### src/rtl/keyed_heap_sorter.sv
// In-place heapsort engine that works over an external dual-port RAM with synchronous reads.
// Ports:
//   clk, rst                  clock and synchronous active-high reset
//   start, num_values         begin a sort of num_values records (clamped to 2^DATA_ADDR_BITS)
//   descending                order select, sampled at start
//   abort                     cancel the sort in progress
//   we_x/waddr_x/wdata_x      RAM write port x (x = a, b), one-cycle write strobes
//   raddr_x/rdata_x           RAM read port x; rdata is valid two cycles after raddr is registered
//   busy, done, aborted       status; done and aborted are single-cycle pulses
//   progress                  current heap size (N while building, 0 when idle)
module keyed_heap_sorter #(
  parameter int unsigned DATA_ADDR_BITS = 13,
  parameter int unsigned DATA_WIDTH     = 64,
  parameter int unsigned KEY_WIDTH      = 32,
  parameter int unsigned KEY_LSB        = 0
) (
  input  logic                      clk,
  input  logic                      rst,
  input  logic                      start,
  input  logic [DATA_ADDR_BITS:0]   num_values,
  input  logic                      descending,
  input  logic                      abort,
  output logic                      we_a,
  output logic [DATA_ADDR_BITS-1:0] waddr_a,
  output logic [DATA_WIDTH-1:0]     wdata_a,
  output logic [DATA_ADDR_BITS-1:0] raddr_a,
  input  logic [DATA_WIDTH-1:0]     rdata_a,
  output logic                      we_b,
  output logic [DATA_ADDR_BITS-1:0] waddr_b,
  output logic [DATA_WIDTH-1:0]     wdata_b,
  output logic [DATA_ADDR_BITS-1:0] raddr_b,
  input  logic [DATA_WIDTH-1:0]     rdata_b,
  output logic                      busy,
  output logic                      done,
  output logic                      aborted,
  output logic [DATA_ADDR_BITS:0]   progress
);

  localparam int unsigned AW = DATA_ADDR_BITS;
  localparam int unsigned SW = DATA_ADDR_BITS + 1;
  localparam int unsigned CW = DATA_ADDR_BITS + 2;
  localparam logic [SW-1:0] MAX_N = {1'b1, {AW{1'b0}}};

  typedef enum logic [3:0] {
    IDLE, BUILD, SIFT_RD, SIFT_WAIT, SIFT_CMP, SIFT_WR,
    EXTRACT_RD, EXTRACT_WAIT, EXTRACT_WR, FINISH
  } state_t;

  state_t          state, state_n;
  logic            desc_q, desc_n;
  logic            extract_q, extract_n;
  logic            phase_q, phase_n;
  logic [SW-1:0]   size_q, size_n;
  logic [SW-1:0]   bcnt_q, bcnt_n;
  logic [AW-1:0]   node_q, node_n;
  logic [AW-1:0]   child_q, child_n;
  logic [DATA_WIDTH-1:0] node_rec_q, node_rec_n;
  logic [DATA_WIDTH-1:0] left_rec_q, left_rec_n;

  logic            we_a_n, we_b_n, busy_n, done_n, aborted_n;
  logic [AW-1:0]   waddr_a_n, waddr_b_n, raddr_a_n, raddr_b_n;
  logic [DATA_WIDTH-1:0] wdata_a_n, wdata_b_n;
  logic [SW-1:0]   progress_n;

  logic [CW-1:0]   left_idx, right_idx;
  logic            has_left, has_right, take_right, do_swap;
  logic [SW-1:0]   n_clamp;
  logic [DATA_WIDTH-1:0] cmp_node, cmp_left, pick_rec;
  logic [AW-1:0]   pick_idx;

  // True when key x belongs closer to the heap root than key y (strict, so ties never swap).
  function automatic logic prefer(input logic desc, input logic [KEY_WIDTH-1:0] x,
                                  input logic [KEY_WIDTH-1:0] y);
    return desc ? (x < y) : (x > y);
  endfunction

  // An address distinct from both written addresses (lo < hi), parked on the read ports during writes.
  function automatic logic [AW-1:0] free_addr(input logic [AW-1:0] lo, input logic [AW-1:0] hi);
    if (hi != {AW{1'b1}}) return hi + AW'(1);
    else if (lo != '0)    return '0;
    else                  return AW'(1);
  endfunction

  // Child indices are kept two bits wider than addresses so 2i+2 never wraps.
  assign left_idx  = {1'b0, node_q, 1'b1};
  assign right_idx = left_idx + CW'(1);
  assign has_left  = left_idx  < CW'(size_q);
  assign has_right = right_idx < CW'(size_q);
  assign n_clamp   = (num_values > MAX_N) ? MAX_N : num_values;

  // Node/left come straight from the RAM in the first compare cycle, from holding regs in the second.
  always_comb begin
    cmp_node   = phase_q ? node_rec_q : rdata_a;
    cmp_left   = phase_q ? left_rec_q : rdata_b;
    take_right = has_right && phase_q &&
                 prefer(desc_q, rdata_a[KEY_LSB +: KEY_WIDTH], cmp_left[KEY_LSB +: KEY_WIDTH]);
    pick_rec   = take_right ? rdata_a : cmp_left;
    pick_idx   = take_right ? AW'(right_idx) : AW'(left_idx);
    do_swap    = prefer(desc_q, pick_rec[KEY_LSB +: KEY_WIDTH], cmp_node[KEY_LSB +: KEY_WIDTH]);
  end

  // Next-state and next-output logic.
  always_comb begin
    state_n    = state;
    desc_n     = desc_q;
    extract_n  = extract_q;
    phase_n    = 1'b0;
    size_n     = size_q;
    bcnt_n     = bcnt_q;
    node_n     = node_q;
    child_n    = child_q;
    node_rec_n = node_rec_q;
    left_rec_n = left_rec_q;
    we_a_n     = 1'b0;
    we_b_n     = 1'b0;
    waddr_a_n  = waddr_a;
    waddr_b_n  = waddr_b;
    wdata_a_n  = wdata_a;
    wdata_b_n  = wdata_b;
    raddr_a_n  = raddr_a;
    raddr_b_n  = raddr_b;
    busy_n     = busy;
    done_n     = 1'b0;
    aborted_n  = 1'b0;

    case (state)
      IDLE: begin
        if (start && !busy) begin
          size_n    = n_clamp;
          desc_n    = descending;
          extract_n = 1'b0;
          busy_n    = 1'b1;
          if (n_clamp <= SW'(1)) begin
            state_n = FINISH;
          end else begin
            bcnt_n  = n_clamp >> 1;
            state_n = BUILD;
          end
        end
      end
      // bcnt counts the build indices still to sift; index sifted is bcnt-1.
      BUILD: begin
        if (bcnt_q == '0) begin
          extract_n = 1'b1;
          state_n   = EXTRACT_RD;
        end else begin
          node_n  = AW'(bcnt_q - SW'(1));
          bcnt_n  = bcnt_q - SW'(1);
          state_n = SIFT_RD;
        end
      end
      SIFT_RD: begin
        raddr_a_n = node_q;
        raddr_b_n = AW'(left_idx);
        state_n   = SIFT_WAIT;
      end
      SIFT_WAIT: begin
        if (has_right) raddr_a_n = AW'(right_idx);
        state_n = SIFT_CMP;
      end
      SIFT_CMP: begin
        if (!phase_q) begin
          node_rec_n = rdata_a;
          left_rec_n = rdata_b;
        end
        if (!has_left) begin
          state_n = extract_q ? EXTRACT_RD : BUILD;
        end else if (has_right && !phase_q) begin
          phase_n = 1'b1;  // right child lands on port A one cycle later
        end else if (do_swap) begin
          we_a_n    = 1'b1;
          waddr_a_n = node_q;
          wdata_a_n = pick_rec;
          we_b_n    = 1'b1;
          waddr_b_n = pick_idx;
          wdata_b_n = cmp_node;
          raddr_a_n = free_addr(node_q, pick_idx);
          raddr_b_n = free_addr(node_q, pick_idx);
          child_n   = pick_idx;
          state_n   = SIFT_WR;
        end else begin
          state_n = extract_q ? EXTRACT_RD : BUILD;
        end
      end
      SIFT_WR: begin
        node_n  = child_q;
        state_n = SIFT_RD;
      end
      EXTRACT_RD: begin
        if (size_q <= SW'(1)) begin
          state_n = FINISH;
        end else begin
          raddr_a_n = '0;
          raddr_b_n = AW'(size_q - SW'(1));
          state_n   = EXTRACT_WAIT;
        end
      end
      EXTRACT_WAIT: begin
        if (!phase_q) begin
          phase_n = 1'b1;
        end else begin
          we_a_n    = 1'b1;
          waddr_a_n = '0;
          wdata_a_n = rdata_b;
          we_b_n    = 1'b1;
          waddr_b_n = AW'(size_q - SW'(1));
          wdata_b_n = rdata_a;
          raddr_a_n = free_addr('0, AW'(size_q - SW'(1)));
          raddr_b_n = free_addr('0, AW'(size_q - SW'(1)));
          state_n   = EXTRACT_WR;
        end
      end
      EXTRACT_WR: begin
        size_n = size_q - SW'(1);
        if (size_q == SW'(2)) begin
          state_n = FINISH;
        end else begin
          node_n  = '0;
          state_n = SIFT_RD;
        end
      end
      FINISH: begin
        done_n  = 1'b1;
        busy_n  = 1'b0;
        state_n = IDLE;
      end
      default: state_n = IDLE;
    endcase

    if (abort && busy) begin
      state_n   = IDLE;
      we_a_n    = 1'b0;
      we_b_n    = 1'b0;
      busy_n    = 1'b0;
      done_n    = 1'b0;
      aborted_n = 1'b1;
    end

    progress_n = (state_n == IDLE) ? '0 : size_n;
  end

  // State and registered outputs.
  always_ff @(posedge clk) begin
    if (rst) begin
      state      <= IDLE;
      desc_q     <= 1'b0;
      extract_q  <= 1'b0;
      phase_q    <= 1'b0;
      size_q     <= '0;
      bcnt_q     <= '0;
      node_q     <= '0;
      child_q    <= '0;
      node_rec_q <= '0;
      left_rec_q <= '0;
      we_a       <= 1'b0;
      we_b       <= 1'b0;
      waddr_a    <= '0;
      waddr_b    <= '0;
      wdata_a    <= '0;
      wdata_b    <= '0;
      raddr_a    <= '0;
      raddr_b    <= '0;
      busy       <= 1'b0;
      done       <= 1'b0;
      aborted    <= 1'b0;
      progress   <= '0;
    end else begin
      state      <= state_n;
      desc_q     <= desc_n;
      extract_q  <= extract_n;
      phase_q    <= phase_n;
      size_q     <= size_n;
      bcnt_q     <= bcnt_n;
      node_q     <= node_n;
      child_q    <= child_n;
      node_rec_q <= node_rec_n;
      left_rec_q <= left_rec_n;
      we_a       <= we_a_n;
      we_b       <= we_b_n;
      waddr_a    <= waddr_a_n;
      waddr_b    <= waddr_b_n;
      wdata_a    <= wdata_a_n;
      wdata_b    <= wdata_b_n;
      raddr_a    <= raddr_a_n;
      raddr_b    <= raddr_b_n;
      busy       <= busy_n;
      done       <= done_n;
      aborted    <= aborted_n;
      progress   <= progress_n;
    end
  end

endmodule

### config.mk
export PLATFORM = asap7
export DESIGN_NAME = keyed_heap_sorter
export DESIGN_NICKNAME = d
export VERILOG_FILES = /design/src/rtl/keyed_heap_sorter.sv
export SDC_FILE = /design/constraint.sdc
export NUM_CORES = 1
export LEC_CHECK = 0
export ABC_AREA = 0
export BUFFER_PORTS_ARGS = -buffer_cell BUFx3_ASAP7_75t_R
export CELL_PAD_IN_SITES_DETAIL_PLACEMENT = 1
export CELL_PAD_IN_SITES_GLOBAL_PLACEMENT = 2
export CORE_UTILIZATION = 38
export CORNER = TC
export CTS_CLUSTER_DIAMETER = 15
export DETAILED_ROUTE_END_ITERATION = 16
export GPL_TIMING_DRIVEN = 0
export PLACE_DENSITY_LB_ADDON = 0.1
export SLEW_MARGIN = 20
export SYNTH_ARGS = -nofsm -noshare
export SYNTH_HDL_FRONTEND = slang
export SYNTH_SLANG_ARGS = --single-unit
### constraint.sdc
# times in ps, capacitances in fF
create_clock -name clk -period 830 [get_ports clk]
set_input_delay 41.5 -clock clk [delete_from_list [all_inputs] [get_ports clk]]
set_output_delay 41.5 -clock clk [all_outputs]
set_load 0.5 [all_outputs]
==> impl_metrics.yaml, run 1 <==
status:
  run_status: "complete, but fails checks"
  failed_checks: "setup timing"
critical_path:
  setup.worst_path.end_class: "flip-flop"
  worst_setup_path_start_kind: "flip-flop"
  worstRegToRegCells: 23
  regToRegSetupSlack_ps: -24
  path_class: "reg2reg"
  required_time_worst_endpoint_ps: 919
  max_fanout_on_critical_path: 10
  r2r-start: "phase_q"
  worstPathArrival_ps: 943
  worstReg2RegEnd: "wdata_a[16]"
floorplanning:
  chipWidth_um: 32.5
  fp-row-count: 112
  die_height_um: 32.5
  boundaryPins: 346
  start_util_pct: 38.4
  die_area_um2: 1050
  core_area_um2: 919
route:
  detail_route.wirelength.m2_um: 5430
  dr.pass1.iters: 5
  drc: 0
  drtAntennaViolNets: 0
  drt-initial-drc-count: 698
  detailroute.wirelength.m3_um: 6200
  detail_route.wl_per_cell_um: 3.54
  dr_total_vias: 32344
  m4WireLength_um: 1720
  totalWireLength_um: 13700
  detailed_route_vias_per_instance: 8.35
pwr:
  cellPowerDensity_nw_per_um2: 4660
  p_leak_nw: 441
  max-vdd-ir-drop_uv: 2940
worst_hold_path:
  worst_hold_path_class: "in2reg"
  timing.hold.worst_endpoint: "node_rec_q[42]"
  hold_depth: 4
  hold_start: "rdata_a[42]"
final_layout:
  instances_no_fill: 3874
  final_layout_size_suffix_gt1_share_pct: 47.2
  insertedDiodeCount: 0
  design.final.nets: 3724
  area_growth_syn_to_layout_pct: 20.7
yosys:
  async_reset_ff_share_pct: 0
  cell_taking_the_most_area_after_synthesis: "DFFHQNx1"
  top_post_synthesis_cells_by_area: "DFFHQNx1 32%, OA211x2 11%, NAND2x1 6.7%"
  yosys.cell_types.count: 48
  avgSynthCellArea_um2: 0.119
  synth.net_count: 3100
  syn_inst: 2953
  ys_seq_area_share_pct: 32.0
  yosys_register_bits: 387
  synth_top_area_share_pct: 32.0
  synthesis.area_um2: 353
  ys_dominant_reg_cell: "DFFHQNx1"
  synth-warning-count: 1
grt:
  grt_first_pass_wirelength_um: 19000
  pin_count_of_the_biggest_net_entering_global_routing: 23
  grt.overflow.total: 0
  grt_util_all_layers_pct: 15.1
  first_global_vias: 29091
clocking:
  cts.sinks: 387
  maximum_level_of_the_cts_h_tree: 1
  cts.root.buffer_cell: "BUFx8"
  clock_path_buffers: 3
  cts_buffers: 25
  clkTransAtPathRegs_ps: 26
  clock_latency_on_the_worst_skew_pair_ps: 103
  clock_tree_from_tritoncts: "built"
run:
  maxCapViolations: 0
place:
  port_buffers: 343
  post-place-ws_ps: -110
  gp_congestion: 0.642
  post-dp-hpwl_um: 10500
  place.detailed.instances: 3577
timing:
  rsz0062_at_grt: "yes"
  worstMarginPinSlew_ps: 103
  fmax_mhz: 1170
  period_minus_slack_ps: 854
  final-hold-violation-count: 0
  finClkSkew_ps: 12.7
  finalSetupViolations: 141
  timing.hold.ws_ps: 2.82
  setup_slack_ps: -23.5
  final_max_slew_viol_count: 0
  max_slew_margin_pct: 67.7
  timing.final.crit_share_pct: 103
-- sequential cells by signal, summed over array words and instances (netlist names) --
register    count
wdata_b        64
aborted         1
node_q         13
child_q        13
waddr_a        13
state           4
size_q         14
progress       14
bcnt_q         14
extract_q       1
wdata_a        64
we_b            1
desc_q          1
phase_q         1
node_rec_q     64
raddr_b        13
raddr_a        13
busy            1
done            1
left_rec_q     64
waddr_b        13
-- how the worst max path moves through the flow --
stage,slack [ps],start,endpoint
floorplan,49,node_q[3],wdata_b[3]
global placement,-111,phase_q,wdata_b[15]
detailed placement,-110,phase_q,wdata_b[14]
CTS,-5,phase_q,wdata_a[16]
global route,-32,phase_q,wdata_a[60]
finish,-24,phase_q,wdata_a[16]
-- logic make-up after synthesis --
family,Yosys count,synth area share (%)
AOI/OAI and AO/OA,941,30.8
and+or+nand+nor,885,22.8
buffers and inverters,651,10.5
DFF,387,32.0
xor gates and xnor gates,61,2.77
adders and majority gates,28,1.04
-- stage by stage --
stage | setup TNS [ps] | util (%) | total power [W] | area, um^2
after detailed placement | -19294 | 42.5 | 0.00146 | 391
after global routing | -3378 | 46.3 | 0.00203 | 426
after CTS | -89.9 | 46.1 | 0.00196 | 424
after global placement | -19141 | 42.5 | 0.00146 | 391
final | -1834 | 46.3 | 0.00198 | 426
after floorplan | 0 | - | 0.00126 | 353
-- cells in the final DEF (no fill, tap or decap), types with 5 or more instances in the layout --
cell      count
INVx1       401
BUFx2       395
BUFx3       395
DFFHQNx1    387
OA211x2     330
NAND2x1     270
AO21x1      223
OR2x2       133
AND2x2      106
AND3x1      102
NOR2x1       91
OA21x2       87
OR3x1        67
AOI21x1      56
XNOR2x2      52
AO32x1       50
AO221x1      50
AND4x1       34
BUFx6f       30
OAI21x1      28
MAJx2        28
AOI211x1     23
BUFx16f      22
OA22x2       19
BUFx4f       18
OR4x1        18
AND5x1       18
AOI221x1     16
BUFx12f      13
OAI22x1      13
AOI22x1      13
NAND3x1      12
OR5x1        11
XOR2x2        9
AO22x1        9
AO21x2        8
BUFx10        5
-- repair_timing --
item	4_1_cts	5_1_grt
hold endpoints to repair	176	1
hold buffers	208	1
setup buffers	39	4
gates resized for setup	91	42
pin swaps	26	33
endpoints found under the setup margin	211	200
gates cloned	3	0
-- synth_stat cells (52+ instances only) --
cell / count
NOR2x1: 93
OA21x2: 87
DFFHQNx1: 387
AND3x1: 104
BUFx2: 218
AND2x2: 109
INVx1: 401
AO21x1: 230
OA211x2: 330
NAND2x1: 272
AOI21x1: 56
XNOR2x2: 52
OR3x1: 67
OR2x2: 134
-- cell type report --
| cell class | instances | area (um^2) |
|---|---|---|
| fillers | 6339 | 494 |
| multi-input cells | 1915 | 204 |
| flip-flops and latches | 387 | 113 |
| repair buffers | 598 | 49.8 |
| plain buffers | 249 | 23.0 |
| inverters | 401 | 17.5 |
| clock buffers | 36 | 9.90 |
| well taps | 281 | 8.19 |
| clock inverters | 7 | 0.729 |
-- power by group --
group          leakage (nW)  switching, W  total (W)  internal [W]
Combinational           339      0.000442   0.000807      0.000364
Clock                  16.3      0.000221   0.000477      0.000256
Sequential             85.0     0.0000389   0.000699      0.000659
-- metal layers --
layer	GRT usage, %	part of all wire (%)
M3	29.3	45
M7	0	0
M2	36.7	40
M4	5.22	13
M5	2.41	2.7
M6	0	0.073
-- worst max-delay path, stage by stage, from the launching register on --
cell and delay [ps]:
DFFHQNx1 64, BUFx6f 32, BUFx12f 25, AO21x2 32, XNOR2x2 32, AND4x1 42
AO221x1 40, AOI221x1 35, OA211x2 57, AO21x1 29, BUFx6f 27, AND2x4 25
BUFx12f 22, OA211x2 39, AO21x1 24, AO221x1 31, OA211x2 36, AO221x1 38
OA31x2 30, AO21x2 31, BUFx6f 24, BUFx6f 25, AO221x1 42, OA211x2 40
Note: power is estimated with default switching activity, not from simulation.
==> run 2: changes to the inputs <==
ABC_AREA = 1   (was 0)
CORE_MARGIN = 3   (was unset)
CORE_UTILIZATION = 39   (was 38)
==> run 2 against run 1 <==
Against the previous run:
- sequential share of layout area decreased by 4.8 points
- largest cell class unchanged
- critical path depth grew 5
- utilization rose by 0.27 points
- the run now ends clean
- synthesized cell count up 29%
- hold slack improved by 2.9 ps
- clock-buffer cell count is 5 higher
- combinational power increased by 2%
- via count increased by 17%
- register-to-register slack improved by 41 ps
- die area grew 49%
- total power is 0.98% higher
==> impl_metrics.yaml, run 2 <==
floorplanning:
  die_height_um: 39.6
  chipWidth_um: 39.6
  die_area_um2: 1570
  start_util_pct: 39.5
  fp-row-count: 123
  boundaryPins: 346
  core_area_um2: 1120
critical_path:
  critPathLaunch: "node_q[11]"
  worst_path_most_repeated_cell: "AOI21x1"
  worstReg2RegEnd: "waddr_a[11]"
  timing.critical_path.to: "waddr_a[11]"
  cp_slowest_stage_delay_ps: 79
  regToRegSetupSlack_ps: 18
  r2r-start: "node_q[11]"
  slowest_stage: "DFFHQNx1"
  worstPathArrival_ps: 896
  max_fanout_on_critical_path: 13
  worst_setup_path_start_kind: "flip-flop"
  setup.worst_path.end_class: "flip-flop"
  path_class: "reg2reg"
  required_time_worst_endpoint_ps: 914
  worstRegToRegCells: 28
clocking:
  cts.root.buffer_cell: "BUFx8"
  clock_latency_on_the_worst_skew_pair_ps: 107
  clock_tree_from_tritoncts: "built"
  cts.sinks: 387
  clkTransAtPathRegs_ps: 23
  cts_buffers: 28
  maximum_level_of_the_cts_h_tree: 1
  clock_path_buffers: 3
yosys:
  synthMostInstantiatedCell: "INVx1"
  top_post_synthesis_cells_by_area: "DFFHQNx1 26%, AOI21x1 11%, OAI21x1 11%"
  synth.net_count: 3964
  yosys.cell_types.count: 38
  synth-warning-count: 1
  avgSynthCellArea_um2: 0.116
  syn_inst: 3817
  synthesis.area_um2: 441
  yosys_register_bits: 387
  synth_common_cells: "490 x INVx1, 422 x AOI21x1, 402 x OAI21x1, 387 x DFFHQNx1, 365 x NOR2x1"
  ys_dominant_reg_cell: "DFFHQNx1"
  cell_taking_the_most_area_after_synthesis: "DFFHQNx1"
  synth_top_area_share_pct: 25.6
  async_reset_ff_share_pct: 0
  ys_seq_area_share_pct: 25.6
timing:
  timing.hold.ws_ps: 5.73
  final_max_slew_viol_count: 0
  fmax_mhz: 1230
  final-hold-violation-count: 0
  finalSetupViolations: 0
  timing.final.crit_share_pct: 97.8
  worstMarginPinSlew_ps: 146
  max_slew_margin_pct: 54.3
  finalSetupTns_ps: 0
  period_minus_slack_ps: 812
  finClkSkew_ps: 13.1
  rsz0062_at_grt: "yes"
final_layout:
  most_frequent_cells_in_the_layout: "482 x INVx1, 422 x AOI21x1, 420 x BUFx2"
  insertedDiodeCount: 0
  design.final.nets: 4596
  final_layout_size_suffix_gt1_share_pct: 29.5
  area_growth_syn_to_layout_pct: 17.8
  post-route-cell-area_um2: 520
  instances_no_fill: 4778
  mostFrequentLayoutCell: "INVx1"
place:
  gp_congestion: 0.617
  placedInstanceArea_um2: 479
  post-dp-hpwl_um: 13300
  port_buffers: 334
  place.detailed.instances: 4459
route:
  drtAntennaViolNets: 0
  drt-initial-drc-count: 668
  totalWireLength_um: 16800
  drc: 0
  detailed_route_vias_per_instance: 7.90
  dr_total_vias: 37769
  dr.pass1.iters: 4
  detail_route.wl_per_cell_um: 3.52
worst_hold_path:
  worst_hold_path_class: "in2reg"
grt:
  grt.overflow.total: 0
  grt_util_all_layers_pct: 12.3
  pin_count_of_the_biggest_net_entering_global_routing: 21
  grt_first_pass_wirelength_um: 23000
  first_global_vias: 32974
pwr:
  max-vdd-ir-drop_uv: 1970
  cellPowerDensity_nw_per_um2: 3850
  p_leak_nw: 494
status:
  run_status: "finished clean"
run:
  maxCapViolations: 0
## run 2: how the worst min path moves through the flow
stage                   start              to  slack, ps  depth (start not counted)
6_report          rdata_b[33]     wdata_a[33]          6                          5
5_1_grt           rdata_a[36]  node_rec_q[36]       0.09                          4
4_1_cts           rdata_b[54]  left_rec_q[54]        0.3                          6
3_5_place_dp   left_rec_q[41]  left_rec_q[41]         52                          1
3_3_place_gp   left_rec_q[37]  left_rec_q[37]         51                          1
2_1_floorplan           abort         aborted         45                          1
## run 2: repair_timing
action                                  CTS  global route
pin swaps                                14            29
gates cloned                              0             8
hold buffers                            193             3
gates resized for setup                  63            84
hold endpoints to repair                221             3
setup buffers                            24            40
endpoints found under the setup margin  206           192
## run 2: cell type report
| cell class | instances | area (um^2) |
|---|---|---|
| clock inverter | 10 | 2.04 |
| tap | 308 | 8.98 |
| multi-input combinational | 2642 | 285 |
| clock buffer | 41 | 10.5 |
| inverter | 492 | 21.7 |
| timing repair buffer | 602 | 50.7 |
| sequential | 387 | 113 |
| buffer | 296 | 28.0 |
| fill | 7826 | 596 |
## run 2: cell families (layout without fill, tap and decap cells)
family                 after synthesis  in the layout  share of synthesized area, %
AO/OA/AOI/OAI                     1463           1463                          36.2
XOR/XNOR                            33             33                          1.20
buffers and inverters              788           1441                          10.2
flip-flops                         387            387                          25.6
AND/OR/NAND/NOR                   1146           1146                          26.8
## run 2: report_power, final
| part | leakage [nW] | internal, W | switching (W) |
|---|---|---|---|
| combinational | 391 | 0.000322 | 0.000502 |
| clock | 17.8 | 0.000272 | 0.000241 |
| sequential | 85.1 | 0.000631 | 0.0000324 |
## run 2: metal layers
layer / up-vias / GRT usage (%) / routed length, um / part of all wire [%]
M5: 10 / 2.33 / 547 / 3.3
M2: 21458 / 28.1 / 6680 / 40
M1: 13968 / - / - / -
M4: 302 / 4.38 / 1730 / 10
M6: 12 / 0.275 / 42 / 0.25
M7: - / 0.0776 / 19 / 0.11
M3: 2019 / 24.4 / 7810 / 46
## run 2: critical path: cells and delay by family, from the launching register on
| family | cells | cell delay [ps] |
|---|---|---|
| compound gates | 9 | 193 |
| simple gates | 12 | 296 |
| flops | 1 | 79 |
| buf+inv | 7 | 181 |
## run 2: per-stage QoR
stage          worst slack (ps)  util [%]  total power, W
4_1_cts                   -1.09      45.7         0.00198
3_5_place_dp              -99.7      43.0         0.00146
3_3_place_gp              -92.9      43.0         0.00145
6_report                   18.0      46.6         0.00200
2_1_floorplan              88.6         -         0.00129
5_1_grt                   -10.3      46.6         0.00206
==> run 3: changes to the inputs <==
CORE_MARGIN = 2   (was 3)
GPL_TIMING_DRIVEN = unset   (was 0)
==> run 3 against run 2 <==
Against the previous run:
- clock skew grew 2.2 ps
- sequential power about the same
- via count shrank 5.6%
- critical endpoint is now wdata_b[23]
- routed wire length decreased by 17%
- utilization is 0.83 points lower
- critical path depth grew 4
- die area decreased by 9.8%
==> impl_metrics.yaml, run 3 (synthesis gave the netlist of run 2 again) <==
status:
  run_status: "finished clean"
worst_hold_path:
  worst_hold_path_class: "in2reg"
floorplanning:
  boundaryPins: 346
  core_area_um2: 1110
  chipWidth_um: 37.6
  die_height_um: 37.6
  die_area_um2: 1420
  start_util_pct: 39.6
  fp-row-count: 123
grt:
  grt_use_m4_pct: 2.79
  first_global_vias: 31618
  pin_count_of_the_biggest_net_entering_global_routing: 129
  grt_util_all_layers_pct: 11.3
  m2_usage_pct: 27.5
  grt_first_pass_wirelength_um: 20100
  grt_most_used_layer: "M2"
  groute.layer.m3.usage_pct: 22.8
  grt.overflow.total: 0
place:
  post-place-ws_ps: 1.17
  port_buffers: 345
  gp_congestion: 0.577
  post-dp-hpwl_um: 10300
  placedInstanceArea_um2: 475
final_layout:
  final_layout_size_suffix_gt1_share_pct: 26.1
  seq_area_um2: 113
  final.fill_count: 7659
  most_frequent_cells_in_the_layout: "484 x INVx1, 450 x BUFx3, 422 x AOI21x1"
  multi_input_comb_area_um2: 285
  area_growth_syn_to_layout_pct: 15.5
  post-route-cell-area_um2: 509
  design.final.nets: 4396
  mostFrequentLayoutCell: "INVx1"
  insertedDiodeCount: 0
clocking:
  cts.root.buffer_cell: "BUFx8"
  cts.sinks: 387
  clkTransAtPathRegs_ps: 18
  clock_latency_on_the_worst_skew_pair_ps: 108
  maximum_level_of_the_cts_h_tree: 1
  cts_buffers: 26
  clock_path_buffers: 3
  clock_tree_from_tritoncts: "built"
critical_path:
  worstPathArrival_ps: 899
  slowest_stage: "DFFHQNx3"
  worst_setup_path_start_kind: "flip-flop"
  max_fanout_on_critical_path: 26
  cp_slowest_stage_delay_ps: 76
  required_time_worst_endpoint_ps: 909
  setup.worst_path.end_class: "flip-flop"
  path_class: "reg2reg"
  worst_path_most_repeated_cell: "NAND2x1"
timing:
  period_minus_slack_ps: 820
  final_max_slew_viol_count: 0
  rsz0062_at_grt: "yes"
  timing.hold.ws_ps: 7.35
  setup_slack_ps: 9.96
  finalSetupTns_ps: 0
  finClkSkew_ps: 15.3
  worstMarginPinSlew_ps: 288
  final-hold-violation-count: 0
  fmax_mhz: 1220
  max_slew_margin_pct: 9.94
  timing.final.crit_share_pct: 98.8
  finalSetupViolations: 0
route:
  dr.pass1.iters: 4
  drtAntennaViolNets: 0
  dr_total_vias: 35648
  detailed_route_vias_per_instance: 7.79
  totalWireLength_um: 14000
  detail_route.wl_per_cell_um: 3.07
  drt-initial-drc-count: 501
  drc: 0
run:
  maxCapViolations: 0
pwr:
  max-vdd-ir-drop_uv: 1820
  finalPower_w: 0.00194
  cellPowerDensity_nw_per_um2: 3810
  p_leak_nw: 483
run 3: metal layers:
| layer | part of all wire, % | routed length, um | vias to the layer above |
|---|---|---|---|
| M7 | 0 | 0 | - |
| M6 | 0 | 0 | 0 |
| M5 | 2.4 | 338 | 2 |
| M4 | 7.2 | 1010 | 250 |
| M3 | 48 | 6670 | 1416 |
| M2 | 43 | 6020 | 20418 |
| M1 | - | - | 13562 |
run 3: final timing paths:
path | start | to | slack [ps] | depth (start not counted)
worst min register to register | left_rec_q[43] | left_rec_q[43] | 52 | 1
worst max register to register | phase_q | wdata_b[23] | 10 | 32
worst min-delay path | rdata_b[63] | left_rec_q[63] | 7 | 6
worst max-delay path | phase_q | wdata_b[23] | 10 | 32
run 3: layout make-up:
| cell class | instances | area share, % |
|---|---|---|
| repair inverters | 1 | 0.0172 |
| clock inverters | 10 | 0.495 |
| flip-flops and latches | 387 | 22.2 |
| multi-input cells | 2642 | 56.0 |
| inverters | 492 | 4.34 |
| clock buffers | 35 | 1.91 |
| well taps | 308 | 1.76 |
| repair buffers | 699 | 13.3 |
run 3: timing repair:
| item | 4_1_cts | 5_1_grt |
|---|---|---|
| hold endpoints to repair | 236 | 1 |
| setup buffers | 0 | 35 |
| pin swaps | 0 | 38 |
| gates cloned | 0 | 7 |
| endpoints found under the setup margin | 92 | 207 |
| hold buffers | 166 | 1 |
| gates resized for setup | 4 | 86 |
run 3: report_power, final:
part           internal (W)  switching [W]
clock network      0.000257       0.000233
registers          0.000630      0.0000316
logic              0.000311       0.000477
run 3: worst max-delay path: cells and delay by family (launching register included):
kind / cells / cell delay [ps]
compound gates: 9 / 161
flops: 1 / 76
buf+inv: 9 / 224
simple gates: 14 / 285
run 3: stage by stage:
stage	util, %	instances
global route	45.7	4574
global placement	42.5	4317
CTS	44.8	4530
detailed placement	42.6	4319
floorplan	-	3817
finish	45.7	4574
